Note: the PDK is modified. The flow below ran on ASAP7 with modified .lib files, in which the cells' delays, pin capacitances and power were randomly rescaled. The results are therefore not those of the original ASAP7. The other PDK files (.lef, .gds, wire RC) are unchanged.

[src/rtl/mem_arb_pkg.sv]
// Shared types and constants for the cache-controller port arbiter.
// Optional feature macro: MEM_ARB_ROUND_ROBIN_EN (consumed by mem_arb_select
// and mem_port_arbiter).
package mem_arb_pkg;

    typedef enum logic [2:0] {
        ST_IDLE,
        ST_ISSUE,
        ST_WAIT,
        ST_CLRWAIT,
        ST_DONE
    } arb_state_t;

    typedef logic [1:0] ctrl_t;
    typedef logic [1:0] req_id_t;

    localparam ctrl_t CTRL_CLR = 2'b00;
    localparam ctrl_t CTRL_NOP = 2'b01;
    localparam ctrl_t CTRL_RD  = 2'b10;
    localparam ctrl_t CTRL_WR  = 2'b11;

    localparam req_id_t REQ_CLR = 2'd0;
    localparam req_id_t REQ_D   = 2'd1;
    localparam req_id_t REQ_IF  = 2'd2;

    // An indirect access makes the controller do a pointer pass and a data pass.
    function automatic logic [1:0] pulses_needed(input logic indirect);
        return indirect ? 2'd2 : 2'd1;
    endfunction

endpackage

[src/rtl/mem_arb_if.sv]
// Request/response and cache-controller signals of the memory port arbiter.
// slave: the arbiter's view. master: the core and cache controller's view.
interface mem_arb_if #(
    parameter int ADDR_W = 16,
    parameter int DATA_W = 16
) ();
    logic              clrReq;
    logic              clrDone;
    logic              ifReq;
    logic [ADDR_W-1:0] ifAddr;
    logic              ifDone;
    logic [DATA_W-1:0] ifData;
    logic              dReq;
    logic              dWrite;
    logic              dIndirect;
    logic [ADDR_W-1:0] dAddr;
    logic [DATA_W-1:0] dWdata;
    logic              dDone;
    logic [DATA_W-1:0] dRdata;
    logic [1:0]        cacheCtrl;
    logic              cacheIndirect;
    logic              cacheCommence;
    logic [ADDR_W-1:0] cacheAddr;
    logic [DATA_W-1:0] cacheWdata;
    logic              cacheOutputReady;
    logic [DATA_W-1:0] cacheRdata;

    modport slave (
        input  clrReq, ifReq, ifAddr, dReq, dWrite, dIndirect, dAddr, dWdata,
               cacheOutputReady, cacheRdata,
        output clrDone, ifDone, ifData, dDone, dRdata,
               cacheCtrl, cacheIndirect, cacheCommence, cacheAddr, cacheWdata
    );

    modport master (
        output clrReq, ifReq, ifAddr, dReq, dWrite, dIndirect, dAddr, dWdata,
               cacheOutputReady, cacheRdata,
        input  clrDone, ifDone, ifData, dDone, dRdata,
               cacheCtrl, cacheIndirect, cacheCommence, cacheAddr, cacheWdata
    );
endinterface

[src/rtl/mem_arb_select.sv]
// Combinational winner pick among clear, data and fetch requests.
// Clear always wins. With MEM_ARB_ROUND_ROBIN_EN defined, a data/fetch tie
// is broken by the round-robin pointer; otherwise data beats fetch.
module mem_arb_select
    import mem_arb_pkg::*;
(
    input  logic    i_clr_req,
    input  logic    i_d_req,
    input  logic    i_if_req,
`ifdef MEM_ARB_ROUND_ROBIN_EN
    input  logic    i_rr_if_next,
`endif
    output logic    o_valid,
    output req_id_t o_id
);

    // Fixed-priority chain with an optional round-robin tie-break.
    always_comb begin
        o_valid = i_clr_req | i_d_req | i_if_req;
        o_id    = REQ_IF;
        if (i_clr_req) begin
            o_id = REQ_CLR;
        end
`ifdef MEM_ARB_ROUND_ROBIN_EN
        else if (i_d_req && i_if_req) begin
            o_id = i_rr_if_next ? REQ_IF : REQ_D;
        end
`endif
        else if (i_d_req) begin
            o_id = REQ_D;
        end
        else begin
            o_id = REQ_IF;
        end
    end

endmodule

[src/rtl/mem_port_arbiter.sv]
// Shares the cache controller between cache clear, data port and fetch port.
// Issues one command per grant, counts controller ready pulses, then returns
// the result with a one-cycle done pulse.
// Optional feature macro: MEM_ARB_ROUND_ROBIN_EN (alternating data/fetch grant).
//
// state      | meaning
// -----------+--------------------------------------------------------
// ST_IDLE    | controller gets NOP, pick a winner and latch its op
// ST_ISSUE   | one cycle of read/write/clear command on cacheCtrl
// ST_WAIT    | count ready pulses, capture read data into the port reg
// ST_CLRWAIT | fixed CLR_WAIT-cycle wait after a clear
// ST_DONE    | one-cycle done pulse to the granted port
module mem_port_arbiter
    import mem_arb_pkg::*;
#(
    parameter int ADDR_W   = 16,
    parameter int DATA_W   = 16,
    parameter int CLR_WAIT = 2
) (
    input  logic     clk,
    input  logic     rst,
    mem_arb_if.slave bus
);

    localparam int CLR_CNT_W = (CLR_WAIT > 1) ? $clog2(CLR_WAIT) : 1;
    localparam logic [CLR_CNT_W-1:0] CLR_LOAD = CLR_CNT_W'(CLR_WAIT - 1);

    arb_state_t           r_state;
    arb_state_t           w_next_state;
    req_id_t              r_gnt;
    ctrl_t                r_op;
    logic                 r_ind;
    logic [1:0]           r_cnt;
    logic [CLR_CNT_W-1:0] r_clr_cnt;
    logic [DATA_W-1:0]    r_if_data;
    logic [DATA_W-1:0]    r_d_rdata;
    logic                 r_commence;

    logic                 w_sel_valid;
    req_id_t              w_sel_id;
    ctrl_t                w_sel_op;
    logic                 w_sel_ind;
    logic                 w_last_pulse;

    ctrl_t                w_ctrl;
    logic                 w_ind;
    logic                 w_clr_done;
    logic                 w_d_done;
    logic                 w_if_done;
    logic [ADDR_W-1:0]    w_addr;
    logic [DATA_W-1:0]    w_wdata;

`ifdef MEM_ARB_ROUND_ROBIN_EN
    logic                 r_rr_if_next;
`endif

    mem_arb_select u_select (
        .i_clr_req    (bus.clrReq),
        .i_d_req      (bus.dReq),
        .i_if_req     (bus.ifReq),
`ifdef MEM_ARB_ROUND_ROBIN_EN
        .i_rr_if_next (r_rr_if_next),
`endif
        .o_valid      (w_sel_valid),
        .o_id         (w_sel_id)
    );

    // Command and indirect flag the winner would be issued with.
    always_comb begin
        w_sel_op  = CTRL_RD;
        w_sel_ind = 1'b0;
        case (w_sel_id)
            REQ_CLR: w_sel_op = CTRL_CLR;
            REQ_D: begin
                w_sel_op  = bus.dWrite ? CTRL_WR : CTRL_RD;
                w_sel_ind = bus.dIndirect;
            end
            default: w_sel_op = CTRL_RD;
        endcase
    end

    assign w_last_pulse = bus.cacheOutputReady &&
                          ((r_cnt + 2'd1) == pulses_needed(r_ind));

    // State register.
    always_ff @(posedge clk) begin
        if (rst) begin
            r_state <= ST_IDLE;
        end else begin
            r_state <= w_next_state;
        end
    end

    // Next-state logic.
    always_comb begin
        w_next_state = r_state;
        case (r_state)
            ST_IDLE:    if (w_sel_valid) w_next_state = ST_ISSUE;
            ST_ISSUE:   w_next_state = (r_gnt == REQ_CLR) ? ST_CLRWAIT : ST_WAIT;
            ST_WAIT:    if (w_last_pulse) w_next_state = ST_DONE;
            ST_CLRWAIT: if (r_clr_cnt == '0) w_next_state = ST_DONE;
            ST_DONE:    w_next_state = ST_IDLE;
            default:    w_next_state = ST_IDLE;
        endcase
    end

    // Outputs decoded from state and the latched grant.
    always_comb begin
        w_ctrl     = CTRL_NOP;
        w_ind      = 1'b0;
        w_clr_done = 1'b0;
        w_d_done   = 1'b0;
        w_if_done  = 1'b0;
        case (r_state)
            ST_ISSUE: begin
                w_ctrl = r_op;
                w_ind  = r_ind;
            end
            ST_WAIT: w_ind = r_ind;
            ST_DONE: begin
                w_clr_done = (r_gnt == REQ_CLR);
                w_d_done   = (r_gnt == REQ_D);
                w_if_done  = (r_gnt == REQ_IF);
            end
            default: ;
        endcase
    end

    // Address/data muxes follow the grant while busy and default to fetch in IDLE.
    always_comb begin
        w_addr  = bus.ifAddr;
        w_wdata = '0;
        if (r_state != ST_IDLE && r_gnt == REQ_D) begin
            w_addr  = bus.dAddr;
            w_wdata = bus.dWdata;
        end
    end

    // Grant latch, pulse/clear counters and port read-data registers.
    always_ff @(posedge clk) begin
        if (rst) begin
            r_gnt     <= REQ_IF;
            r_op      <= CTRL_NOP;
            r_ind     <= 1'b0;
            r_cnt     <= 2'd0;
            r_clr_cnt <= '0;
            r_if_data <= '0;
            r_d_rdata <= '0;
        end else begin
            case (r_state)
                ST_IDLE: begin
                    if (w_sel_valid) begin
                        r_gnt <= w_sel_id;
                        r_op  <= w_sel_op;
                        r_ind <= w_sel_ind;
                    end
                end
                ST_ISSUE: begin
                    r_cnt     <= 2'd0;
                    r_clr_cnt <= CLR_LOAD;
                end
                ST_WAIT: begin
                    if (bus.cacheOutputReady) begin
                        r_cnt <= r_cnt + 2'd1;
                        if (r_gnt == REQ_IF) begin
                            r_if_data <= bus.cacheRdata;
                        end else if (r_gnt == REQ_D && r_op == CTRL_RD) begin
                            r_d_rdata <= bus.cacheRdata;
                        end
                    end
                end
                ST_CLRWAIT: begin
                    if (r_clr_cnt != '0) r_clr_cnt <= r_clr_cnt - 1'b1;
                end
                default: ;
            endcase
        end
    end

`ifdef MEM_ARB_ROUND_ROBIN_EN
    // Pointer moves to the other port after every data/fetch grant; clear leaves it.
    always_ff @(posedge clk) begin
        if (rst) begin
            r_rr_if_next <= 1'b0;
        end else if (r_state == ST_IDLE && w_sel_valid && w_sel_id != REQ_CLR) begin
            r_rr_if_next <= (w_sel_id == REQ_D);
        end
    end
`endif

    // Controller run enable: held low through reset so the controller restarts.
    always_ff @(posedge clk) begin
        if (rst) begin
            r_commence <= 1'b0;
        end else begin
            r_commence <= 1'b1;
        end
    end

    assign bus.cacheCtrl     = w_ctrl;
    assign bus.cacheIndirect = w_ind;
    assign bus.cacheCommence = r_commence;
    assign bus.cacheAddr     = w_addr;
    assign bus.cacheWdata    = w_wdata;
    assign bus.clrDone       = w_clr_done;
    assign bus.dDone         = w_d_done;
    assign bus.ifDone        = w_if_done;
    assign bus.ifData        = r_if_data;
    assign bus.dRdata        = r_d_rdata;

endmodule

[src/flat_wrapper.sv]
// flat-port wrapper written by rule: the top's interface ports become plain ports
module mem_port_arbiter_flat import mem_arb_pkg::*;
#(
    parameter int ADDR_W   = 16,
    parameter int DATA_W   = 16,
    parameter int CLR_WAIT = 2
)
  (clk, rst, bus_clrReq, bus_ifReq, bus_ifAddr, bus_dReq, bus_dWrite, bus_dIndirect, bus_dAddr, bus_dWdata, bus_cacheOutputReady, bus_cacheRdata, bus_clrDone, bus_ifDone, bus_ifData, bus_dDone, bus_dRdata, bus_cacheCtrl, bus_cacheIndirect, bus_cacheCommence, bus_cacheAddr, bus_cacheWdata);
  mem_arb_if #(.ADDR_W(ADDR_W), .DATA_W(DATA_W)) bus_i ();
  input  logic clk;
  input  logic rst;
  input wire logic [$bits(bus_i.clrReq)-1:0] bus_clrReq;
  input wire logic [$bits(bus_i.ifReq)-1:0] bus_ifReq;
  input wire logic [$bits(bus_i.ifAddr)-1:0] bus_ifAddr;
  input wire logic [$bits(bus_i.dReq)-1:0] bus_dReq;
  input wire logic [$bits(bus_i.dWrite)-1:0] bus_dWrite;
  input wire logic [$bits(bus_i.dIndirect)-1:0] bus_dIndirect;
  input wire logic [$bits(bus_i.dAddr)-1:0] bus_dAddr;
  input wire logic [$bits(bus_i.dWdata)-1:0] bus_dWdata;
  input wire logic [$bits(bus_i.cacheOutputReady)-1:0] bus_cacheOutputReady;
  input wire logic [$bits(bus_i.cacheRdata)-1:0] bus_cacheRdata;
  output wire logic [$bits(bus_i.clrDone)-1:0] bus_clrDone;
  output wire logic [$bits(bus_i.ifDone)-1:0] bus_ifDone;
  output wire logic [$bits(bus_i.ifData)-1:0] bus_ifData;
  output wire logic [$bits(bus_i.dDone)-1:0] bus_dDone;
  output wire logic [$bits(bus_i.dRdata)-1:0] bus_dRdata;
  output wire logic [$bits(bus_i.cacheCtrl)-1:0] bus_cacheCtrl;
  output wire logic [$bits(bus_i.cacheIndirect)-1:0] bus_cacheIndirect;
  output wire logic [$bits(bus_i.cacheCommence)-1:0] bus_cacheCommence;
  output wire logic [$bits(bus_i.cacheAddr)-1:0] bus_cacheAddr;
  output wire logic [$bits(bus_i.cacheWdata)-1:0] bus_cacheWdata;
  assign bus_i.clrReq = bus_clrReq;
  assign bus_i.ifReq = bus_ifReq;
  assign bus_i.ifAddr = bus_ifAddr;
  assign bus_i.dReq = bus_dReq;
  assign bus_i.dWrite = bus_dWrite;
  assign bus_i.dIndirect = bus_dIndirect;
  assign bus_i.dAddr = bus_dAddr;
  assign bus_i.dWdata = bus_dWdata;
  assign bus_i.cacheOutputReady = bus_cacheOutputReady;
  assign bus_i.cacheRdata = bus_cacheRdata;
  assign bus_clrDone = bus_i.clrDone;
  assign bus_ifDone = bus_i.ifDone;
  assign bus_ifData = bus_i.ifData;
  assign bus_dDone = bus_i.dDone;
  assign bus_dRdata = bus_i.dRdata;
  assign bus_cacheCtrl = bus_i.cacheCtrl;
  assign bus_cacheIndirect = bus_i.cacheIndirect;
  assign bus_cacheCommence = bus_i.cacheCommence;
  assign bus_cacheAddr = bus_i.cacheAddr;
  assign bus_cacheWdata = bus_i.cacheWdata;
  mem_port_arbiter #(.ADDR_W(ADDR_W), .DATA_W(DATA_W), .CLR_WAIT(CLR_WAIT)) u_core (.clk(clk), .rst(rst), .bus(bus_i));
endmodule
[config.mk]
export PLATFORM = asap7
export DESIGN_NAME = mem_port_arbiter_flat
export DESIGN_NICKNAME = d
export VERILOG_FILES = /design/src/rtl/mem_arb_pkg.sv /design/src/rtl/mem_arb_if.sv /design/src/rtl/mem_arb_select.sv /design/src/rtl/mem_port_arbiter.sv /design/src/flat_wrapper.sv
export SDC_FILE = /design/constraint.sdc
export NUM_CORES = 1
export LEC_CHECK = 0
export BC_NLDM_LIB_FILES = /design/modified/asap7sc7p5t_AO_RVT_FF_nldm_211120.lib /design/modified/asap7sc7p5t_INVBUF_RVT_FF_nldm_220122.lib /design/modified/asap7sc7p5t_OA_RVT_FF_nldm_211120.lib /design/modified/asap7sc7p5t_SIMPLE_RVT_FF_nldm_211120.lib /design/modified/asap7sc7p5t_SEQ_RVT_FF_nldm_220123.lib
export BUFFER_PORTS_ARGS = -buffer_cell BUFx2_ASAP7_75t_R
export CAP_MARGIN = 20
export CORE_MARGIN = 2
export CORE_UTILIZATION = 45
export CORNER = BC
export CTS_CLUSTER_DIAMETER = 50
export DETAILED_ROUTE_END_ITERATION = 6
export PLACE_DENSITY = 0.83
export SYNTH_ARGS = -nofsm -noshare
export SYNTH_HDL_FRONTEND = slang
export SYNTH_SLANG_ARGS = --single-unit
[constraint.sdc]
# times in ps, capacitances in fF
create_clock -name clk -period 350 [get_ports clk]
set_clock_uncertainty 20 [all_clocks]
set_input_delay 52.5 -clock clk [delete_from_list [all_inputs] [get_ports clk]]
set_output_delay 52.5 -clock clk [all_outputs]
set_load 1 [all_outputs]
[asap7_excerpts/config.mk]
# Excerpt of asap7/config.mk
# A value set with ?= is a default, which the design's own settings replace.
export DONT_USE_CELLS          = *x1p*_ASAP7* *xp*_ASAP7*
export DONT_USE_CELLS          += SDF* ICG*
export PLACE_DENSITY ?= 0.60
export MIN_ROUTING_LAYER       ?= M2
export MIN_CLK_ROUTING_LAYER   ?= M4
export MAX_ROUTING_LAYER       ?= M7
[asap7_excerpts/tech.lef]
# Excerpt of asap7/lef/asap7_tech_1x_201209.lef
LAYER M1
  TYPE ROUTING ;
  DIRECTION VERTICAL ;
  PITCH 0.036 ;
  WIDTH 0.018 ;
END M1
LAYER M2
  TYPE ROUTING ;
  DIRECTION HORIZONTAL ;
  WIDTH 0.018 ;
  PITCH 0.045 0.036 ;
END M2
LAYER M3
  TYPE ROUTING ;
  DIRECTION VERTICAL ;
  PITCH 0.036 ;
  WIDTH 0.018 ;
END M3
LAYER M4
  TYPE ROUTING ;
  DIRECTION HORIZONTAL ;
  PITCH 0.048 ;
  WIDTH 0.024 ;
END M4
LAYER M5
  TYPE ROUTING ;
  DIRECTION VERTICAL ;
  PITCH 0.048 ;
  WIDTH 0.024 ;
END M5
LAYER M6
  TYPE ROUTING ;
  DIRECTION HORIZONTAL ;
  PITCH 0.064 ;
  WIDTH 0.032 ;
END M6
LAYER M7
  TYPE ROUTING ;
  DIRECTION VERTICAL ;
  PITCH 0.064 ;
  WIDTH 0.032 ;
  TYPE ROUTING ;
  DIRECTION VERTICAL ;
END M7
# Excerpt of asap7/lef/asap7sc7p5t_28_R_1x_220121a.lef
SITE asap7sc7p5t
  CLASS CORE ;
  SIZE 0.054 BY 0.270 ;
END asap7sc7p5t
[asap7_excerpts/setRC.tcl]
# Excerpt of asap7/setRC.tcl
# kohm/um and fF/um, for estimates until the routed wires are extracted.
set_layer_rc -layer M2 -resistance 4.62311E-02 -capacitance 1.84542E-01
set_layer_rc -layer M3 -resistance 3.63251E-02 -capacitance 1.53955E-01
set_layer_rc -layer M4 -resistance 2.03083E-02 -capacitance 1.89434E-01
set_layer_rc -layer M5 -resistance 1.93005E-02 -capacitance 1.71593E-01
set_layer_rc -layer M6 -resistance 1.18619E-02 -capacitance 1.76146E-01
set_layer_rc -layer M7 -resistance 1.25311E-02 -capacitance 1.47030E-01
set_wire_rc -signal -resistance 3.23151E-02 -capacitance 1.73323E-01
set_wire_rc -clock -resistance 5.13971E-02 -capacitance 1.44549E-01
[asap7_excerpts/modified/cells.lib]
/* modified .lib (not the original values) */
/* An excerpt, not the whole library; the values are the modified ones that the flow read. Cells:
   for some kinds of gate, the type with the most instances after synthesis (run 1). Some cells of
   the worst setup path after synthesis (run 1) are included. Some of that path's arcs have their
   delay table, with only the index points near the path's slews and loads. Further tables are
   examples, with their first few index points only. All files have the units and conditions of the
   first. Other cells, attributes and tables are omitted. */
/* /design/modified/asap7sc7p5t_AO_RVT_FF_nldm_211120.lib (modified) */
library (asap7sc7p5t_AO_RVT_FF_nldm_211120) {
  delay_model : table_lookup;
  capacitive_load_unit (1,ff);
  leakage_power_unit : "1pW";
  time_unit : "1ps";
  voltage_unit : "1V";
  nom_voltage : 0.77;
  lu_table_template (delay_template_7x7_x1) {
    variable_1 : input_net_transition;
    variable_2 : total_output_net_capacitance;
  }
  cell (AO21x1_ASAP7_75t_R) {
    area : 0.08748;
    leakage_power () {
      value : 85.2957;
    }
    pin (Y) {
      direction : output;
      function : "(A1 * A2) + (B)";
      max_capacitance : 46.08;
      timing () {
        related_pin : "A2";
        timing_sense : positive_unate;
        timing_type : combinational;
        cell_rise (delay_template_7x7_x1) {
          index_1 ("20, 40, 80");
          index_2 ("0.72, 1.44, 2.88");
          values ( \
            "20.0886, 23.0153, 28.1809", \
            "23.4898, 26.3998, 31.6424", \
            "28.0877, 31.0514, 36.2507" \
          );
        }
      }
    }
    pin (A1) {
      direction : input;
      capacitance : 0.620008;
    }
    pin (A2) {
      direction : input;
      capacitance : 0.634173;
    }
    pin (B) {
      direction : input;
      capacitance : 0.634463;
    }
  }
}
/* /design/modified/asap7sc7p5t_INVBUF_RVT_FF_nldm_220122.lib (modified) */
library (asap7sc7p5t_INVBUF_RVT_FF_nldm_211120) {
  lu_table_template (delay_template_7x7_x1) {
    variable_1 : input_net_transition;
    variable_2 : total_output_net_capacitance;
  }
  cell (BUFx2_ASAP7_75t_R) {
    area : 0.0729;
    leakage_power () {
      value : 72.1922;
    }
    pin (Y) {
      direction : output;
      function : "A";
      max_capacitance : 92.16;
      timing () {
        related_pin : "A";
        timing_sense : positive_unate;
        timing_type : combinational;
        cell_rise (delay_template_7x7_x1) {
          index_1 ("10, 20, 40, 80");
          index_2 ("5.76, 11.52");
          values ( \
            "28.2683, 38.82", \
            "31.951, 42.5012", \
            "37.1154, 47.7662", \
            "43.9337, 54.5057" \
          );
        }
      }
    }
    pin (A) {
      direction : input;
      capacitance : 0.525108;
    }
  }
  cell (INVx1_ASAP7_75t_R) {
    area : 0.04374;
    leakage_power () {
      value : 41.0964;
    }
    pin (Y) {
      direction : output;
      function : "!A";
      max_capacitance : 46.08;
      timing () {
        related_pin : "A";
        timing_sense : negative_unate;
        timing_type : combinational;
        cell_rise (delay_template_7x7_x1) {
          index_1 ("5, 10");
          index_2 ("0.72, 1.44, 2.88");
          values ( \
            "8.28838, 11.4399, 17.6111", \
            "10.647, 14.1236, 20.267" \
          );
        }
      }
    }
    pin (A) {
      direction : input;
      capacitance : 0.615344;
    }
  }
}
/* /design/modified/asap7sc7p5t_OA_RVT_FF_nldm_211120.lib (modified) */
library (asap7sc7p5t_OA_RVT_FF_nldm_211120) {
  lu_table_template (delay_template_7x7_x1) {
    variable_1 : input_net_transition;
    variable_2 : total_output_net_capacitance;
  }
  power_lut_template (power_template_7x7_x1) {
    variable_1 : input_transition_time;
    variable_2 : total_output_net_capacitance;
  }
  cell (OA211x2_ASAP7_75t_R) {
    area : 0.11664;
    leakage_power () {
      value : 70.3168;
    }
    pin (Y) {
      direction : output;
      function : "(A1 * B * C) + (A2 * B * C)";
      max_capacitance : 92.16;
      timing () {
        related_pin : "A1";
        timing_sense : positive_unate;
        timing_type : combinational;
        cell_rise (delay_template_7x7_x1) {
          index_1 ("5, 10");
          index_2 ("1.44, 2.88, 5.76");
          values ( \
            "27.877, 32.0306, 38.8909", \
            "29.9213, 33.9372, 40.8305" \
          );
        }
      }
      internal_power () {
        related_pin : "C";
        when : "(!A1 * A2 * B)";
        rise_power (power_template_7x7_x1) {
          index_1 ("5, 10, 20");
          index_2 ("1.44, 2.88, 5.76");
          values ( \
            "0.251546, 0.258122, 0.268243", \
            "0.249213, 0.255566, 0.265775", \
            "0.246318, 0.251685, 0.254816" \
          );
        }
      }
    }
    pin (A1) {
      direction : input;
      capacitance : 0.411286;
    }
    pin (A2) {
      direction : input;
      capacitance : 0.433518;
    }
    pin (B) {
      direction : input;
      capacitance : 0.332133;
    }
    pin (C) {
      direction : input;
      capacitance : 0.339918;
    }
  }
}
/* /design/modified/asap7sc7p5t_SIMPLE_RVT_FF_nldm_211120.lib (modified) */
library (asap7sc7p5t_SIMPLE_RVT_FF_nldm_250407) {
  lu_table_template (delay_template_7x7) {
    variable_1 : input_net_transition;
    variable_2 : total_output_net_capacitance;
  }
  power_lut_template (power_template_7x7) {
    variable_1 : input_transition_time;
    variable_2 : total_output_net_capacitance;
  }
  cell (AND2x2_ASAP7_75t_R) {
    area : 0.08748;
    cell_leakage_power : 88.6478;
    leakage_power () {
      value : 88.6478;
    }
    pin (Y) {
      direction : output;
      function : "(A * B)";
      max_capacitance : 92.16;
      internal_power () {
        related_pin : "B";
        rise_power (power_template_7x7) {
          index_1 ("5, 10, 20");
          index_2 ("1.44, 2.88, 5.76");
          values ( \
            "0.444655, 0.459504, 0.473796", \
            "0.437931, 0.45091, 0.466648", \
            "0.42947, 0.437498, 0.454355" \
          );
        }
      }
    }
    pin (A) {
      direction : input;
      capacitance : 0.463732;
    }
    pin (B) {
      direction : input;
      capacitance : 0.473149;
    }
  }
  cell (AND3x1_ASAP7_75t_R) {
    area : 0.08748;
    pin (Y) {
      direction : output;
      function : "(A * B * C)";
      max_capacitance : 46.08;
      timing () {
        related_pin : "A";
        timing_sense : positive_unate;
        timing_type : combinational;
        cell_rise (delay_template_7x7) {
          index_1 ("20, 40, 80, 160");
          index_2 ("1.44, 2.88, 5.76");
          values ( \
            "31.2079, 37.4031, 48.5257", \
            "35.9885, 42.3434, 53.6913", \
            "42.7461, 49.0341, 60.3467", \
            "52.3827, 58.7959, 70.0921" \
          );
        }
      }
    }
    pin (A) {
      direction : input;
      capacitance : 0.535724;
    }
    pin (B) {
      direction : input;
      capacitance : 0.502207;
    }
    pin (C) {
      direction : input;
      capacitance : 0.529242;
    }
  }
  cell (NAND2x1_ASAP7_75t_R) {
    area : 0.08748;
    cell_leakage_power : 63.5298;
    leakage_power () {
      value : 63.5298;
    }
    pin (Y) {
      direction : output;
      function : "(!A) + (!B)";
      max_capacitance : 46.08;
      timing () {
        related_pin : "A";
        timing_sense : negative_unate;
        timing_type : combinational;
        cell_rise (delay_template_7x7) {
          index_1 ("5, 10, 20");
          index_2 ("0.72, 1.44, 2.88");
          values ( \
            "8.76308, 11.0256, 15.4237", \
            "10.6152, 12.8913, 17.3193", \
            "13.8926, 16.6007, 21.2033" \
          );
        }
      }
    }
    pin (A) {
      direction : input;
      capacitance : 0.873974;
    }
    pin (B) {
      direction : input;
      capacitance : 0.875246;
    }
  }
  cell (NOR2x1_ASAP7_75t_R) {
    area : 0.08748;
    cell_leakage_power : 51.8364;
    leakage_power () {
      value : 51.8364;
    }
    pin (Y) {
      direction : output;
      function : "(!A * !B)";
      max_capacitance : 46.08;
      timing () {
        related_pin : "A";
        timing_sense : negative_unate;
        timing_type : combinational;
        cell_rise (delay_template_7x7) {
          index_1 ("5, 10, 20");
          index_2 ("0.72, 1.44, 2.88");
          values ( \
            "7.55087, 9.65316, 13.765", \
            "8.90717, 11.0766, 15.2089", \
            "10.6545, 13.241, 17.8328" \
          );
        }
      }
    }
    pin (A) {
      direction : input;
      capacitance : 0.91513;
    }
    pin (B) {
      direction : input;
      capacitance : 0.92752;
    }
  }
  cell (OR3x1_ASAP7_75t_R) {
    area : 0.08748;
    cell_leakage_power : 78.6312;
    leakage_power () {
      value : 78.6312;
    }
    pin (Y) {
      direction : output;
      function : "(A) + (B) + (C)";
      max_capacitance : 46.08;
      timing () {
        related_pin : "C";
        timing_sense : positive_unate;
        timing_type : combinational;
        cell_rise (delay_template_7x7) {
          index_1 ("20, 40");
          index_2 ("2.88, 5.76");
          values ( \
            "25.631, 35.0695", \
            "29.3709, 38.8723" \
          );
        }
      }
    }
    pin (A) {
      direction : input;
      capacitance : 0.712528;
    }
    pin (B) {
      direction : input;
      capacitance : 0.668374;
    }
    pin (C) {
      direction : input;
      capacitance : 0.704432;
    }
  }
  cell (XOR2x2_ASAP7_75t_R) {
    area : 0.16038;
    cell_leakage_power : 198.727;
    leakage_power () {
      value : 198.727;
    }
    pin (Y) {
      direction : output;
      function : "(A * !B) + (!A * B)";
      max_capacitance : 92.16;
      timing () {
        related_pin : "A";
        timing_sense : non_unate;
        timing_type : combinational;
        cell_rise (delay_template_7x7) {
          index_1 ("5, 10");
          index_2 ("1.44, 2.88");
          values ( \
            "41.0741, 45.671", \
            "43.6831, 48.2874" \
          );
        }
      }
    }
    pin (A) {
      direction : input;
      capacitance : 0.816577;
    }
    pin (B) {
      direction : input;
      capacitance : 0.887027;
    }
  }
}
/* /design/modified/asap7sc7p5t_SEQ_RVT_FF_nldm_220123.lib (modified) */
library (asap7sc7p5t_SEQ_RVT_FF_nldm_220123) {
  lu_table_template (delay_template_7x7) {
    variable_1 : input_net_transition;
    variable_2 : total_output_net_capacitance;
  }
  power_lut_template (passive_power_template_7x1) {
    variable_1 : input_transition_time;
  }
  cell (DFFHQNx1_ASAP7_75t_R) {
    area : 0.2916;
    leakage_power () {
      value : 129.6;
    }
    pin (QN) {
      direction : output;
      function : "IQN";
      max_capacitance : 46.08;
      timing () {
        related_pin : "CLK";
        timing_sense : non_unate;
        timing_type : rising_edge;
        cell_rise (delay_template_7x7) {
          index_1 ("5, 10");
          index_2 ("2.88, 5.76, 11.52");
          values ( \
            "59.9714, 72.8258, 95.327", \
            "62.1418, 75.0251, 97.5448" \
          );
        }
      }
    }
    pin (CLK) {
      direction : input;
      capacitance : 0.448929;
      internal_power () {
        when : "(!D * !QN)";
        fall_power (passive_power_template_7x1) {
          index_1 ("5, 10, 20");
          values ( \
            "0.70074, 0.695084, 0.69005" \
          );
        }
      }
    }
    pin (D) {
      direction : input;
      capacitance : 0.534361;
    }
    ff (IQN,IQNN) {
      clocked_on : "CLK";
      next_state : "!D";
    }
  }
}
(results with the modified .lib)
The excerpt's cells in the synthesized netlist (run 1)
instances and area
  cell                           number  area (µm²)
  INVx1                          46      2.012
  DFFHQNx1                       44      12.830
  OA211x2                        37      4.316
  AND2x2                         35      3.062
  AO21x1                         24      2.100
  BUFx2                          24      1.750
  OR3x1                          21      1.837
  NAND2x1                        20      1.750
  AND3x1                         8       0.700
  NOR2x1                         5       0.437
  XOR2x2                         1       0.160
  types not in the excerpt (15)  46      5.380
  all cells                      311     36.333

Cell delays on the worst setup path before layout (run 1)
OpenSTA, ideal clock, no wires.

start of the path
  path type = register to output
  clock arrival at the launching flip-flop = 0.0 ps

arc by arc
  cell      arc      edge in and out  slew at the input (ps)  load (fF)  cell delay (ps)  arrival at the output (ps)
  DFFHQNx1  CLK->QN  rise->rise       0.0                     5.21       68.2             68.2
  AND3x1    A->Y     rise->rise       54.9                    3.80       48.5             116.7
  OR3x1     C->Y     rise->rise       38.2                    4.33       33.8             150.5
  BUFx2     A->Y     rise->rise       34.5                    6.34       36.8             187.2
  AO21x1    A2->Y    rise->rise       30.2                    1.00       23.0             210.2

at the end point
  arrival time = 210.2 ps
  required time = 277.5 ps
  path slack = 67.3 ps

(results with the modified .lib)
==> results of run 1 <==
registers in the layout, indices dropped and copies added, names as in the netlist:
register / flops
u_core.bus.dRdata: 16
u_core.r_gnt: 2
u_core.r_clr_cnt: 1
u_core.r_state: 3
u_core.bus.ifData: 16
u_core.bus.cacheCommence: 1
u_core.r_cnt: 2
u_core.r_ind: 1
u_core.r_op: 2
Yosys cell counts, drive strengths merged, types with 2 or more instances:
cell    count
OR2         2
AND3        8
NAND2      21
DFFHQN     44
AND2       35
OR3        21
BUF        53
OA21        5
AO21       24
INV        47
OA211      37
AND4        2
NOR2        5
layer usage:
| layer | global-route usage | part of all wire | routed length (microns) | vias to the layer above |
|---|---|---|---|---|
| M1 | - | - | - | 1219 |
| M2 | 0.133 | 0.30 | 314 | 1489 |
| M3 | 0.152 | 0.47 | 498 | 243 |
| M4 | 0.0240 | 0.10 | 108 | 115 |
| M5 | 0.0412 | 0.12 | 129 | 0 |
| M6 | 0 | 0 | 0 | 0 |
| M7 | 0 | 0 | 0 | - |
kinds of logic after synthesis:
family | Yosys count | synth area share
buffers and inverters | 100 | 0.200
and+or+nand+nor | 97 | 0.240
AOI/OAI and AO/OA | 69 | 0.203
DFF | 44 | 0.353
xor gates and xnor gates | 1 | 0.00441
timing repair:
action / 4_1_cts / 5_1_grt
pin swaps: 0 / 3
gates resized for setup: 10 / 9
endpoints found under the setup margin: 33 / 20
hold buffers: 1 / 6
setup buffers: 4 / 1
endpoints found under the hold margin: 1 / 6
gates cloned: 1 / 1
final timing paths:
| kind | start | to |
|---|---|---|
| worst min register to register | u_core.r_clr_cnt | u_core.r_state[2] |
| worst max-delay path | u_core.r_state[1] | bus_cacheAddr[15] |
| worst min-delay path | bus_cacheRdata[11] | u_core.bus.ifData[11] |
| worst max register to register | u_core.r_state[1] | u_core.r_cnt[0] |
final cells by class:
type / count / area (sq um)
Timing Repair Buffer: 162 / 12.2
Tap cell: 64 / 1.87
Fill cell: 421 / 30.7
Clock inverter: 2 / 0.160
Sequential cell: 44 / 12.9
Multi-Input combinational cell: 168 / 16.5
Inverter: 47 / 2.13
Clock buffer: 6 / 0.598
power breakdown:
group / switching [mW] / internal [mW] / total (mW) / leakage (nW)
registers: 0.0113 / 0.204 / 0.215 / 6.26
logic: 0.0646 / 0.0763 / 0.141 / 20.3
clock network: 0.0602 / 0.0398 / 0.100 / 0.514
total: 0.136 / 0.320 / 0.456 / 27.0
==> results_dict.tcl, run 1 <==
set metrics [dict create \
    crit_family "simple AND/OR/NAND/NOR gates" \
    cts_tree "done" \
    place_congestion 0.547 \
    hpwl_microns 848 \
    vias_per_cell 6.22 \
    dpl_worst_slack_ps 34.2 \
    numCtsBuffers 5 \
    ys_types 26 \
    drv_slew 0 \
    area.growth.synth_to_final_pct 27.5 \
    final_nets 500 \
    start_util 0.472 \
    mappedNetlistArea_sq_um 36.3 \
    worst_pin_slew_ps 85.8 \
    numClockSinks 44 \
    fin_hold_ws_ps 5.29 \
    final_layout_size_suffix_gt1_frac 0.615 \
    power_mw 0.456 \
    hp-class "in2reg" \
    synthesis.instances 311 \
    ys.flop_type "DFFHQNx1" \
    synth_largest_type_area_fraction 0.353 \
    drtIter0Drc 85 \
    clk_pin_slew_ps 38 \
    path_buf_inv 2 \
    htreeDepth 2 \
    drc 0 \
    setup_violations 0 \
    rr_worst_depth 6 \
    critical_path.max_fanout 16 \
    grt_pass1_wl_microns 1550 \
    p_leak_nw 27.0 \
    grt_pass1_vias 2932 \
    fin_ws_ps 9.37 \
    startpoint_type "register" \
    cap_violations 0 \
    crit_chain "NAND3x1 > AND3x4 > BUFx12f > AND2x2 > AO21x1 > BUFx2" \
    coreArea_sq_um 77.0 \
    syn_area_per_cell_sq_um 0.117 \
    ys_seq_area_frac 0.353 \
    fin_tns_setup_ps 0 \
    portBuffers 142 \
    wirelength_microns 1050 \
    path_class "reg2out" \
    whs_path_depth 2 \
    layout_common_cells "BUFx2 (151), INVx1 (43), DFFHQNx1 (41), OA211x2 (37), AND2x2 (35)" \
    fin_area_sq_um 46.3 \
    die-height_microns 13.0 \
    diodes 0 \
    mostFrequentLayoutCell "BUFx2" \
    drtPass1Iterations 5 \
    num_rows 32 \
    hold_violations 0 \
    ys_async_sr_fraction 0 \
    cts_root_buf "BUFx2" \
    slew_headroom 0.732 \
    grt.total_usage 0.0719 \
    max-clock-path-buffers 2 \
    synth_nets 383 \
    post-route-util 0.602 \
    die_w_microns 13.0 \
    crit_path_end_kind "primary output" \
    ir_drop_mv 2.46 \
    worstSkewPairLatency_ps 53 \
    rsz0062_at_grt "yes" \
    fmax_mhz 2940 \
    max_stage_delay_ps 74 \
    route.vias.total 3066 \
    status "completed" \
    synth_top_area_cell "DFFHQNx1" \
    fin_crit_ps 341 \
    r2r_slack_ps 37 \
    placed_area_sq_um 44.0 \
    grt_overflow 0 \
    period_share 0.973 \
    dp_cells 471 \
    cp_data_required_time_ps 278 \
    avgRoutedWirePerCell_microns 2.13 \
    cp_slowest_cell "DFFHQNx1" \
    yosysWarnings 1 \
    drtAntennaViolNets 0 \
    synth-seq-cells 44 \
    cp.depth 6 \
    grt_start_max_net_pins 33 \
    netlist_top_cells_area "DFFHQNx1 (35%), OA211x2 (12%), AND2x2 (8.4%), AO21x1 (5.8%), INVx1 (5.5%)" \
    io_pins 143 \
    fin_cells 493 \
    dieArea_sq_um 169 \
    cp.arrival_ps 268 \
    p_per_area_nw_per_um2 9840 \
]
Note: power is estimated with default switching activity, not from simulation.
==> inputs of run 2 (changes only) <==
Settings changed: ABC_AREA set to 1, PLACE_DENSITY 0.83 to 0.82.
(results with the modified .lib)
==> results_dict.tcl, run 2 <==
set metrics [dict create \
    status "completed" \
    critical_path.max_fanout 19 \
    dpl_worst_slack_ps 59.5 \
    synthTopCellsByCount "INVx1 (61), DFFHQNx1 (44), NOR2x1 (37), AOI21x1 (24), AO21x1 (20)" \
    max-clock-path-buffers 2 \
    post-route-util 0.629 \
    coreArea_sq_um 82.3 \
    fin_crit_ps 341 \
    route.vias.total 3322 \
    portBuffers 142 \
    drc 0 \
    startpoint_type "register" \
    synth_nets 398 \
    dp_cells 519 \
    fin_area_sq_um 51.7 \
    nFillCells 432 \
    wirelength_microns 1060 \
    netlist_top_cells_area "DFFHQNx1 (33%), NOR2x1 (8.3%), AOI21x1 (7.2%), INVx1 (6.9%), OAI21x1 (5.7%)" \
    p_per_area_nw_per_um2 12000 \
    drv_slew 0 \
    syn_area_per_cell_sq_um 0.119 \
    avgRoutedWirePerCell_microns 1.93 \
    ys_types 29 \
    setup_violations 0 \
    cp_slowest_cell "DFFHQNx2" \
    num_rows 33 \
    drtAntennaViolNets 0 \
    grt_pass1_wl_microns 1620 \
    p_int_mw 0.361 \
    clk_pin_slew_ps 44 \
    synth_top_area_cell "DFFHQNx1" \
    numClockSinks 44 \
    mostFrequentLayoutCell "BUFx2" \
    fin_ws_ps 9.18 \
    drtPass1Iterations 3 \
    die_w_microns 13.3 \
    synthesis.instances 326 \
    grt_pass1_vias 3201 \
    placed_area_sq_um 49.4 \
    max_stage_delay_ps 85 \
    synth_largest_type_area_fraction 0.329 \
    dieArea_sq_um 177 \
    cts_root_buf "BUFx2" \
    numCtsBuffers 5 \
    switching_share 0.419 \
    worst_pin_slew_ps 140 \
    cp_data_required_time_ps 278 \
    area.growth.synth_to_final_pct 32.9 \
    worstSkewPairLatency_ps 57 \
    start_util 0.473 \
    path_class "reg2out" \
    cap_violations 0 \
    place_congestion 0.601 \
    hpwl_microns 871 \
    hold_violations 0 \
    layout_common_cells "BUFx2 (164), INVx1 (60), DFFHQNx1 (40), NOR2x1 (37), AOI21x1 (24)" \
    final_layout_size_suffix_gt1_frac 0.465 \
    crit_path_end_kind "primary output" \
    fin_hold_ws_ps 5.65 \
    mappedNetlistArea_sq_um 38.9 \
    fin_cells 548 \
    p_switching_mw 0.261 \
    p_comb_frac 0.453 \
    die-height_microns 13.3 \
    slew_headroom 0.562 \
    grt_start_max_net_pins 33 \
    fmax_mhz 2930 \
    power_mw 0.622 \
    yosysMostFrequentCell "INVx1" \
    io_pins 143 \
    ys.flop_type "DFFHQNx1" \
    clkPwrFrac 0.138 \
    ys_async_sr_fraction 0 \
    cts_tree "done" \
    hp-class "in2reg" \
    synth-seq-cells 44 \
    grt_overflow 0 \
    yosysWarnings 1 \
    crit_chain "NAND3x2 > BUFx4f > AND4x1 > BUFx2" \
    drtIter0Drc 31 \
    diodes 0 \
    grt.total_usage 0.0700 \
    ir_drop_mv 2.86 \
    rsz0062_at_grt "no" \
    seq_area_sq_um 12.9 \
    cp.arrival_ps 268 \
    period_share 0.974 \
    ys_seq_area_frac 0.329 \
    final_nets 553 \
    multi_input_area_sq_um 20.7 \
    p_leak_nw 28.3 \
    p_seq_frac 0.409 \
    vias_per_cell 6.06 \
    fin_tns_setup_ps 0 \
    htreeDepth 2 \
]
-- run 2: cell families after synthesis --
kind of cell | Yosys count | synth area share
AND/OR/NAND/NOR | 113 | 0.307
AO/OA/AOI/OAI | 81 | 0.221
flip-flops | 44 | 0.329
XOR/XNOR | 1 | 0.00412
buffers and inverters | 87 | 0.139
-- run 2: cell type report --
| class | instances | area share |
|---|---|---|
| Clock inverter | 3 | 0.00507 |
| Inverter | 67 | 0.0606 |
| Timing Repair Buffer | 168 | 0.241 |
| Clock buffer | 5 | 0.00704 |
| Sequential cell | 44 | 0.249 |
| Tap cell | 66 | 0.0372 |
| Multi-Input combinational cell | 195 | 0.400 |
-- run 2: path summary, 6_finish.rpt --
check                                   startpoint                    end  slack, ps  cells past startpoint
worst max-delay path             u_core.r_state[0]     bus_cacheWdata[10]          9                      4
worst min-delay path            bus_cacheRdata[10]  u_core.bus.dRdata[10]          6                      4
worst max register to register     u_core.r_gnt[1]   u_core.bus.ifData[7]         58                      6
worst min register to register      u_core.r_op[0]         u_core.r_op[0]         40                      1
-- run 2: power groups by stage --
stage | logic (mW) | clock network [mW] | registers [mW]
floorplan | 0.221 | 0 | 0.252
global placement | 0.256 | 0 | 0.261
detailed placement | 0.259 | 0 | 0.262
CTS | 0.264 | 0.0866 | 0.256
global route | 0.297 | 0.0928 | 0.257
finish | 0.281 | 0.0860 | 0.254
-- run 2: what timing repair did --
item / CTS / global route
endpoints found under the setup margin: 32 / 32
hold endpoints to repair: 32 / 1
pin swaps: 0 / 1
resized for setup: 3 / 5
hold buffers: 16 / 1
setup buffers: 0 / 4
-- run 2: worst max-delay path, delay by kind of cell, from the launching register on --
family,cells,cell delay (ps)
buf+inv,2,57
flops,1,85
simple gates,2,68
-- run 2: layer usage --
metal | vias up | routed length, microns | GRT usage
M2 | 1638 | 342 | 0.132
M1 | 1342 | - | -
M5 | 0 | 114 | 0.0397
M6 | 0 | 0 | 0
M7 | - | 0 | 0
M3 | 240 | 467 | 0.134
M4 | 102 | 133 | 0.0392
==> inputs of run 3 (changes only) <==
Settings changed: CORE_UTILIZATION 45 to 49, PLACE_DENSITY 0.82 to 0.88.
(results with the modified .lib)
==> results_dict.tcl, run 3 (synthesized netlist as in run 2, its figures left out) <==
set metrics [dict create \
    ir_drop_mv 3.28 \
    max-clock-path-buffers 2 \
    drtIter0Drc 85 \
    hp-class "in2reg" \
    cp_data_required_time_ps 278 \
    grt_overflow 0 \
    mostFrequentLayoutCell "BUFx2" \
    fin_tns_setup_ps 0 \
    hold_violations 0 \
    grt_pass1_vias 3303 \
    num_rows 32 \
    cp.arrival_ps 265 \
    numClockSinks 44 \
    route.vias.total 3327 \
    dieArea_sq_um 167 \
    drc 0 \
    grt_start_max_net_pins 33 \
    layout_common_cells "BUFx2 (165), INVx1 (61), DFFHQNx1 (40), NOR2x1 (37), AOI21x1 (24)" \
    cts_tree "done" \
    min_from "bus_cacheRdata[0]" \
    setup_violations 0 \
    final_layout_size_suffix_gt1_frac 0.465 \
    start_util 0.509 \
    cap_violations 0 \
    fin_area_sq_um 52.0 \
    p_leak_nw 28.7 \
    use_m4 0.0505 \
    cp_slowest_cell "DFFHQNx2" \
    grt.total_usage 0.0738 \
    area.growth.synth_to_final_pct 33.5 \
    fmax_mhz 2960 \
    rsz0062_at_grt "no" \
    r2r-start "u_core.r_gnt[1]" \
    startpoint_type "register" \
    clk_pin_slew_ps 37 \
    max_stage_delay_ps 83 \
    period_share 0.964 \
    crit_path_end_kind "primary output" \
    hpwl_microns 870 \
    timing.rr.end "u_core.bus.ifData[13]" \
    grt_use_m2 0.130 \
    p_per_area_nw_per_um2 12100 \
    worstSkewPairLatency_ps 54 \
    worst_pin_slew_ps 140 \
    numCtsBuffers 5 \
    coreArea_sq_um 76.5 \
    wirelength_microns 1050 \
    die-height_microns 12.9 \
    dpl_worst_slack_ps 55.7 \
    placed_area_sq_um 49.3 \
    cts_root_buf "BUFx2" \
    place_congestion 0.566 \
    rr_worst_depth 6 \
    final_nets 555 \
    io_pins 143 \
    diodes 0 \
    grt_pass1_wl_microns 1610 \
    die_w_microns 12.9 \
    r2r_slack_ps 64 \
    grt-busiest-layer "M3" \
    avgRoutedWirePerCell_microns 1.92 \
    drtAntennaViolNets 0 \
    vias_per_cell 6.07 \
    fin_ws_ps 12.7 \
    crit_chain "NAND3x2 > BUFx3 > AND3x1 > AO21x2 > BUFx2" \
    htreeDepth 2 \
    whs_path_depth 4 \
    slew_headroom 0.564 \
    status "completed" \
    use_m3 0.144 \
    fin_crit_ps 337 \
    drtPass1Iterations 3 \
    hold_end "u_core.bus.dRdata[0]" \
    path_class "reg2out" \
    portBuffers 142 \
    drv_slew 0 \
    critical_path.max_fanout 18 \
]
-- run 3: cell types whose count changed in the layout (fill, tap and decap cells not counted), sizes merged --
cell and delta:
BUF +4, INV -2
-- run 3: worst max-delay path by stage --
stage | to | slack (ps) | cells past startpoint | from
floorplan | bus_cacheAddr[10] | 74 | 5 | u_core.r_state[1]
global placement | bus_cacheAddr[11] | 59 | 5 | u_core.r_state[0]
detailed placement | bus_cacheAddr[11] | 56 | 5 | u_core.r_state[0]
CTS | bus_cacheAddr[11] | 0.4 | 5 | u_core.r_state[0]
global route | bus_cacheAddr[1] | 0.3 | 5 | u_core.r_state[2]
finish | bus_cacheAddr[11] | 13 | 5 | u_core.r_state[2]
-- run 3: worst max-delay path, delay by kind of cell, from the launching register on --
kind	cells	cell delay [ps]
flip-flops	1	83
buffers and inverters	2	57
AO/OA/AOI/OAI	1	17
AND/OR/NAND/NOR	2	53
-- run 3: repair_timing --
item,CTS,global route
hold buffers,16,1
gates resized for setup,3,1
setup buffers,0,6
setup endpoints to repair,25,25
hold endpoints to repair,32,1
-- run 3: report_power, final --
part           internal (mW)  switching (mW)
clock                 0.0415          0.0560
sequential             0.227          0.0221
combinational          0.109           0.174
total                  0.378           0.252
-- run 3: metal layers --
layer	wire (microns)	part of all wire	vias up
M1	-	-	1346
M2	329	0.31	1668
M3	454	0.43	219
M4	153	0.15	94
M5	114	0.11	0
M6	0	0	0
M7	0	0	-
-- run 3: cell type report --
cell class	instances	area [sq um]
clock buffers	7	0.671
clock inverters	1	0.0729
flip-flops and latches	44	12.9
inverters	67	3.12
multi-input cells	195	20.7
well taps	64	1.87
repair buffers	170	12.7
fillers	414	24.5
-- run 3: through the flow --
| stage | cells | utilization | power [mW] | hold WS [ps] |
|---|---|---|---|---|
| 6_report | 548 | 0.679 | 0.630 | 7.72 |
| 2_1_floorplan | 326 | - | 0.473 | 31.2 |
| 3_5_place_dp | 517 | 0.644 | 0.520 | 34.8 |
| 4_1_cts | 541 | 0.670 | 0.617 | 0.176 |
| 3_3_place_gp | 517 | 0.644 | 0.515 | 32.6 |
| 5_1_grt | 548 | 0.679 | 0.655 | 3.47 |
